<file path="src/rtl/axi_interface_pkg.sv">
// Shared AXI-Lite types for the peripheral-side channel responders:
// bus sizes, response codes and the write-path FSM encoding.
package axi_interface_pkg;

  localparam int AXI_ADDR_SIZE = 32;
  localparam int AXI_DATA_SIZE = 4;

  typedef enum logic [1:0] {
    OKAY   = 2'b00,
    EXOKAY = 2'b01,
    SLVERR = 2'b10,
    DECERR = 2'b11
  } axi_response_t;

  typedef enum logic [2:0] {
    IDLE      = 3'd0,
    WAIT_ADDR = 3'd1,
    WAIT_DATA = 3'd2,
    WRITE     = 3'd3,
    RESPOND   = 3'd4
  } axi_write_state_t;

  // Inclusive unsigned range check used by the address decoder.
  function automatic logic addr_in_range(
    input logic [AXI_ADDR_SIZE-1:0] addr,
    input logic [AXI_ADDR_SIZE-1:0] low,
    input logic [AXI_ADDR_SIZE-1:0] high
  );
    return (addr >= low) && (addr <= high);
  endfunction

endpackage

</file>
<file path="src/rtl/axi_write_slave_controller.sv">
// AXI-Lite write responder: accepts AW and W in any order, decodes the address
// window, issues one local register write and reports its status on B.
module axi_write_slave_controller
  import axi_interface_pkg::*;
#(
  parameter logic [AXI_ADDR_SIZE-1:0] ADDR_LOW  = '0,
  parameter logic [AXI_ADDR_SIZE-1:0] ADDR_HIGH = 32'hFFF
) (
  input  logic                       ACLK,
  input  logic                       ARESET,
  input  logic [AXI_ADDR_SIZE-1:0]   AWADDR,
  input  logic                       AWVALID,
  output logic                       AWREADY,
  input  logic [AXI_DATA_SIZE*8-1:0] WDATA,
  input  logic [AXI_DATA_SIZE-1:0]   WSTRB,
  input  logic                       WVALID,
  output logic                       WREADY,
  output axi_response_t              BRESP,
  output logic                       BVALID,
  input  logic                       BREADY,
  output logic [AXI_ADDR_SIZE-1:0]   write_address_o,
  output logic [AXI_DATA_SIZE*8-1:0] write_data_o,
  output logic [AXI_DATA_SIZE-1:0]   write_strobe_o,
  output logic                       write_request_o,
  input  logic                       write_done_i,
  input  logic                       write_error_i,
  output axi_write_state_t           state_o
);

  // Handshakes: a beat transfers on a rising ACLK edge where VALID and READY
  // are both 1. READY/BVALID are registered and never look at the opposite
  // side combinationally; a master holds VALID and payload until it transfers.

  axi_write_state_t state_q, state_d;

  logic [AXI_ADDR_SIZE-1:0]   addr_hold_q;
  logic [AXI_DATA_SIZE*8-1:0] data_hold_q;
  logic [AXI_DATA_SIZE-1:0]   strb_hold_q;

  logic                       awready_q, awready_d;
  logic                       wready_q, wready_d;
  logic                       bvalid_q, bvalid_d;
  axi_response_t              bresp_q, bresp_d;
  logic                       request_q, request_d;
  logic [AXI_ADDR_SIZE-1:0]   local_addr_q, local_addr_d;
  logic [AXI_DATA_SIZE*8-1:0] local_data_q, local_data_d;
  logic [AXI_DATA_SIZE-1:0]   local_strb_q, local_strb_d;

  logic                       aw_hs;
  logic                       w_hs;
  logic                       launch;
  logic                       addr_ok;
  logic [AXI_ADDR_SIZE-1:0]   addr_eff;
  logic [AXI_DATA_SIZE*8-1:0] data_eff;
  logic [AXI_DATA_SIZE-1:0]   strb_eff;

  assign aw_hs = AWVALID & awready_q;
  assign w_hs  = WVALID & wready_q;

  // Whichever half arrived earlier comes from its holding register.
  assign addr_eff = (state_q == WAIT_DATA) ? addr_hold_q : AWADDR;
  assign data_eff = (state_q == WAIT_ADDR) ? data_hold_q : WDATA;
  assign strb_eff = (state_q == WAIT_ADDR) ? strb_hold_q : WSTRB;
  assign addr_ok  = addr_in_range(addr_eff, ADDR_LOW, ADDR_HIGH);

  assign launch = ((state_q == IDLE)      && aw_hs && w_hs) ||
                  ((state_q == WAIT_ADDR) && aw_hs)         ||
                  ((state_q == WAIT_DATA) && w_hs);

  always_ff @(posedge ACLK or posedge ARESET) begin
    if (ARESET) begin
      state_q <= IDLE;
    end else begin
      state_q <= state_d;
    end
  end

  always_comb begin
    state_d = state_q;
    bresp_d = bresp_q;
    unique case (state_q)
      IDLE: begin
        if (aw_hs && !w_hs) begin
          state_d = WAIT_DATA;
        end else if (w_hs && !aw_hs) begin
          state_d = WAIT_ADDR;
        end
      end
      WAIT_ADDR, WAIT_DATA: ;
      WRITE: begin
        if (write_done_i) begin
          state_d = RESPOND;
          bresp_d = write_error_i ? SLVERR : OKAY;
        end
      end
      RESPOND: begin
        if (BREADY) begin
          state_d = IDLE;
        end
      end
      default: state_d = IDLE;
    endcase
    // Out-of-window writes never reach the peripheral.
    if (launch) begin
      if (addr_ok) begin
        state_d = WRITE;
      end else begin
        state_d = RESPOND;
        bresp_d = DECERR;
      end
    end
  end

  always_comb begin
    awready_d    = (state_d == IDLE) || (state_d == WAIT_ADDR);
    wready_d     = (state_d == IDLE) || (state_d == WAIT_DATA);
    bvalid_d     = (state_d == RESPOND);
    request_d    = (state_d == WRITE) && (state_q != WRITE);
    local_addr_d = local_addr_q;
    local_data_d = local_data_q;
    local_strb_d = local_strb_q;
    if (request_d) begin
      local_addr_d = addr_eff - ADDR_LOW;
      local_data_d = data_eff;
      local_strb_d = strb_eff;
    end
  end

  always_ff @(posedge ACLK or posedge ARESET) begin
    if (ARESET) begin
      addr_hold_q  <= '0;
      data_hold_q  <= '0;
      strb_hold_q  <= '0;
      awready_q    <= 1'b0;
      wready_q     <= 1'b0;
      bvalid_q     <= 1'b0;
      bresp_q      <= OKAY;
      request_q    <= 1'b0;
      local_addr_q <= '0;
      local_data_q <= '0;
      local_strb_q <= '0;
    end else begin
      if (aw_hs) begin
        addr_hold_q <= AWADDR;
      end
      if (w_hs) begin
        data_hold_q <= WDATA;
        strb_hold_q <= WSTRB;
      end
      awready_q    <= awready_d;
      wready_q     <= wready_d;
      bvalid_q     <= bvalid_d;
      bresp_q      <= bresp_d;
      request_q    <= request_d;
      local_addr_q <= local_addr_d;
      local_data_q <= local_data_d;
      local_strb_q <= local_strb_d;
    end
  end

  assign AWREADY         = awready_q;
  assign WREADY          = wready_q;
  assign BVALID          = bvalid_q;
  assign BRESP           = bresp_q;
  assign write_request_o = request_q;
  assign write_address_o = local_addr_q;
  assign write_data_o    = local_data_q;
  assign write_strobe_o  = local_strb_q;
  assign state_o         = state_q;

endmodule

</file>
<file path="config.mk">
export PLATFORM = ihp-sg13g2
export DESIGN_NAME = axi_write_slave_controller
export DESIGN_NICKNAME = d
export VERILOG_FILES = /design/src/rtl/axi_interface_pkg.sv /design/src/rtl/axi_write_slave_controller.sv
export SDC_FILE = /design/constraint.sdc
export NUM_CORES = 1
export LEC_CHECK = 0
export ABC_AREA = 1
export CORE_MARGIN = 20
export CORE_UTILIZATION = 55
export CTS_BUF_LIST = sg13g2_buf_2
export DETAILED_ROUTE_END_ITERATION = 6
export DONT_BUFFER_PORTS = 1
export PLACE_DENSITY = 0.73
export SLEW_MARGIN = 40
export SYNTH_ARGS = -nofsm -noshare
export SYNTH_HDL_FRONTEND = slang
export SYNTH_SLANG_ARGS = --single-unit
</file>
<file path="constraint.sdc">
create_clock -name ACLK -period 4.05 [get_ports ACLK]
set_input_delay 0.6075 -clock ACLK [delete_from_list [all_inputs] [get_ports ACLK]]
set_output_delay 0.6075 -clock ACLK [all_outputs]
set_load 0.01 [all_outputs]
</file>
==> run summary <==
status: finished, violations left
failing checks: max-fanout violations
Final nets: 857
Antenna Violating Nets Remaining: 0
RSZ-0062 raised after global routing: false
Clock Path Buffers: 3
DRC viols: 0
area added between synthesis and finish: 4.41%
Worst R2R Setup Slack: 1700 ps
antenna fix cells: 0
Slew headroom: 0.822
I/O Buffers: 0
skew final: 23.2 ps
Leakage Power: 597 nW
Peak Freq: 426 MHz
measured slew at the worst slew-check pin: 447 ps
WP data required: 4340 ps
CTS tree: done
CP Class: reg -> reg
share of layout cells above drive strength 1: 0.0741
max cap viols: 0
total track usage: 0.0860
DP Area: 11800 um2
cts hold-fix bufs: 0
PD cells: 310 nW/um2
GPL Wtd Cong: 0.529
Finished Cell Area: 12300 um2
Core ar.: 21000 um2
Cells after Synth: 695
fin crit period: 2350 ps
number of buffers created by CTS: 49
Row Count: 38
CTS resizes: 0
post-route clock period utilization: 0.579
die height: 187 um
1st-iter DRT viols: 216
postcts setup bufs: 0
pins over their fanout limit: 1
#FFs+latches synth: 144
Synth Area per Inst: 17.0 um2
I/O pin total: 152
maximum level of the CTS H-tree: 5
ys flop type: dfrbpq_1
Peak VDD IR: 3.79 mV
Tapcells: 0
CTS sink count: 144
clk slew on worst S/H paths: 60 ps
Initial Util: 0.562
Vias/cell: 5.95
die area: 34800 um2
first-pass GRT wire length: 33400 um
most common cell after layout, fill and taps aside: nand2_1
number of global-route vias before repair: 4803
post-synthesis sequential area ratio: 0.597
initial antenna violation count: 0
Die W: 187 um
Critical Path Sink Type: flop
post-synthesis cell type count: 23
post-DP HPWL: 17300 um
drt total wl: 22000 um
clock latency on the worst-skew pair: 440 ps
Syn Std Cell Area: 11800 um2
Pwr Total: 3.83 mW
Syn. warnings: 1
maximum fanout along the worst path: 8
Mapped Nets: 770
final setup violation count: 0
final setup TNS: 0 ps
GR Overflow Total: 0
final hold vios: 0
wire per inst: 27.7 um
most frequent cells in the layout: 161 x nand2_1, 144 x dfrbpq_1, 106 x o21ai_1
First-pass DRT Iterations: 4
Worst Path Arrival: 2640 ps
Pins Over Slew Limit: 0
largest net degree at the start of global routing: 17
Hold WC Path Type: in -> reg
Util after Layout: 0.587
Root Buffer: buf_2
CP startpoint kind: flop
Vias: 4738
-- per-layer routing --
layer	GRT usage	vias to the layer above	wire (um)
Metal1	-	2520	-
Metal4	0	0	477
Metal5	0	-	0
Metal2	0.216	2144	11500
Metal3	0.137	74	10000
-- synth_stat cells, types with 5 or more instances --
master | instances | share of area
nand2_1 | 161 | 0.099
dfrbpq_1 | 144 | 0.60
o21ai_1 | 106 | 0.081
nor2_1 | 67 | 0.041
inv_1 | 57 | 0.026
a21oi_1 | 52 | 0.040
buf_1 | 23 | 0.014
nor2b_1 | 23 | 0.018
mux2_1 | 17 | 0.026
buf_2 | 7 | 0.0054
nand3_1 | 6 | 0.0046
buf_16 | 5 | 0.019
buf_4 | 5 | 0.0061
-- registers in the layout, summed over array words and instances (netlist names) --
register         count
BRESP                2
write_request_o      1
strb_hold_q          4
data_hold_q         32
write_address_o     32
write_data_o        32
AWREADY              1
state_o              2
write_strobe_o       4
BVALID               1
WREADY               1
addr_hold_q         32
-- where the power goes --
| part | internal [mW] | total [mW] | switching, mW |
|---|---|---|---|
| clock network | 0.250 | 0.601 | 0.351 |
| registers | 2.37 | 2.47 | 0.0989 |
| logic | 0.277 | 0.753 | 0.475 |
| total | 2.90 | 3.83 | 0.925 |
-- through the flow --
step,setup slack (ps),hold slack [ps],instances
2_1_floorplan,779,268,695
4_1_cts,1650,257,796
6_report,1700,288,796
3_3_place_gp,1800,278,731
5_1_grt,1400,209,796
3_5_place_dp,1710,284,731
-- worst max-delay path: stages, from the launching register on --
cell      delay, ps
dfrbpq_1        310
inv_4            50
nand3_1         240
buf_1           200
nand2_1          60
nand2_1          50
nor2_1           70
nand2_1         100
nor3_2          100
nand3_1         270
buf_1           200
buf_1           140
buf_1           150
buf_1           150
o21ai_1         120
-- cell families after synthesis --
logic type | Yosys count | share of synthesized area
mux | 17 | 0.0261
flops | 144 | 0.597
simple gates | 272 | 0.176
buf+inv | 103 | 0.0782
compound gates | 159 | 0.122
-- final timing paths --
kind | cells after the start | end | from
worst max-delay path | 14 | write_data_o[16] | BVALID
worst min-delay path | 2 | data_hold_q[1] | WDATA[1]
worst max register to register | 14 | write_data_o[16] | BVALID
worst min register to register | 2 | addr_hold_q[0] | addr_hold_q[0]
max in group asynchronous | 5 | data_hold_q[25] | ARESET
min in group asynchronous | 1 | addr_hold_q[28] | ARESET
-- final cells by class --
class | instances | area (um2)
fill | 1116 | 8690
clock buffer | 49 | 445
inverter | 61 | 347
multi-input combinational | 448 | 3840
sequential | 144 | 7050
timing repair buffer | 78 | 566
clock inverter | 16 | 87.1
No activity file was read; power rests on OpenSTA's default activity.
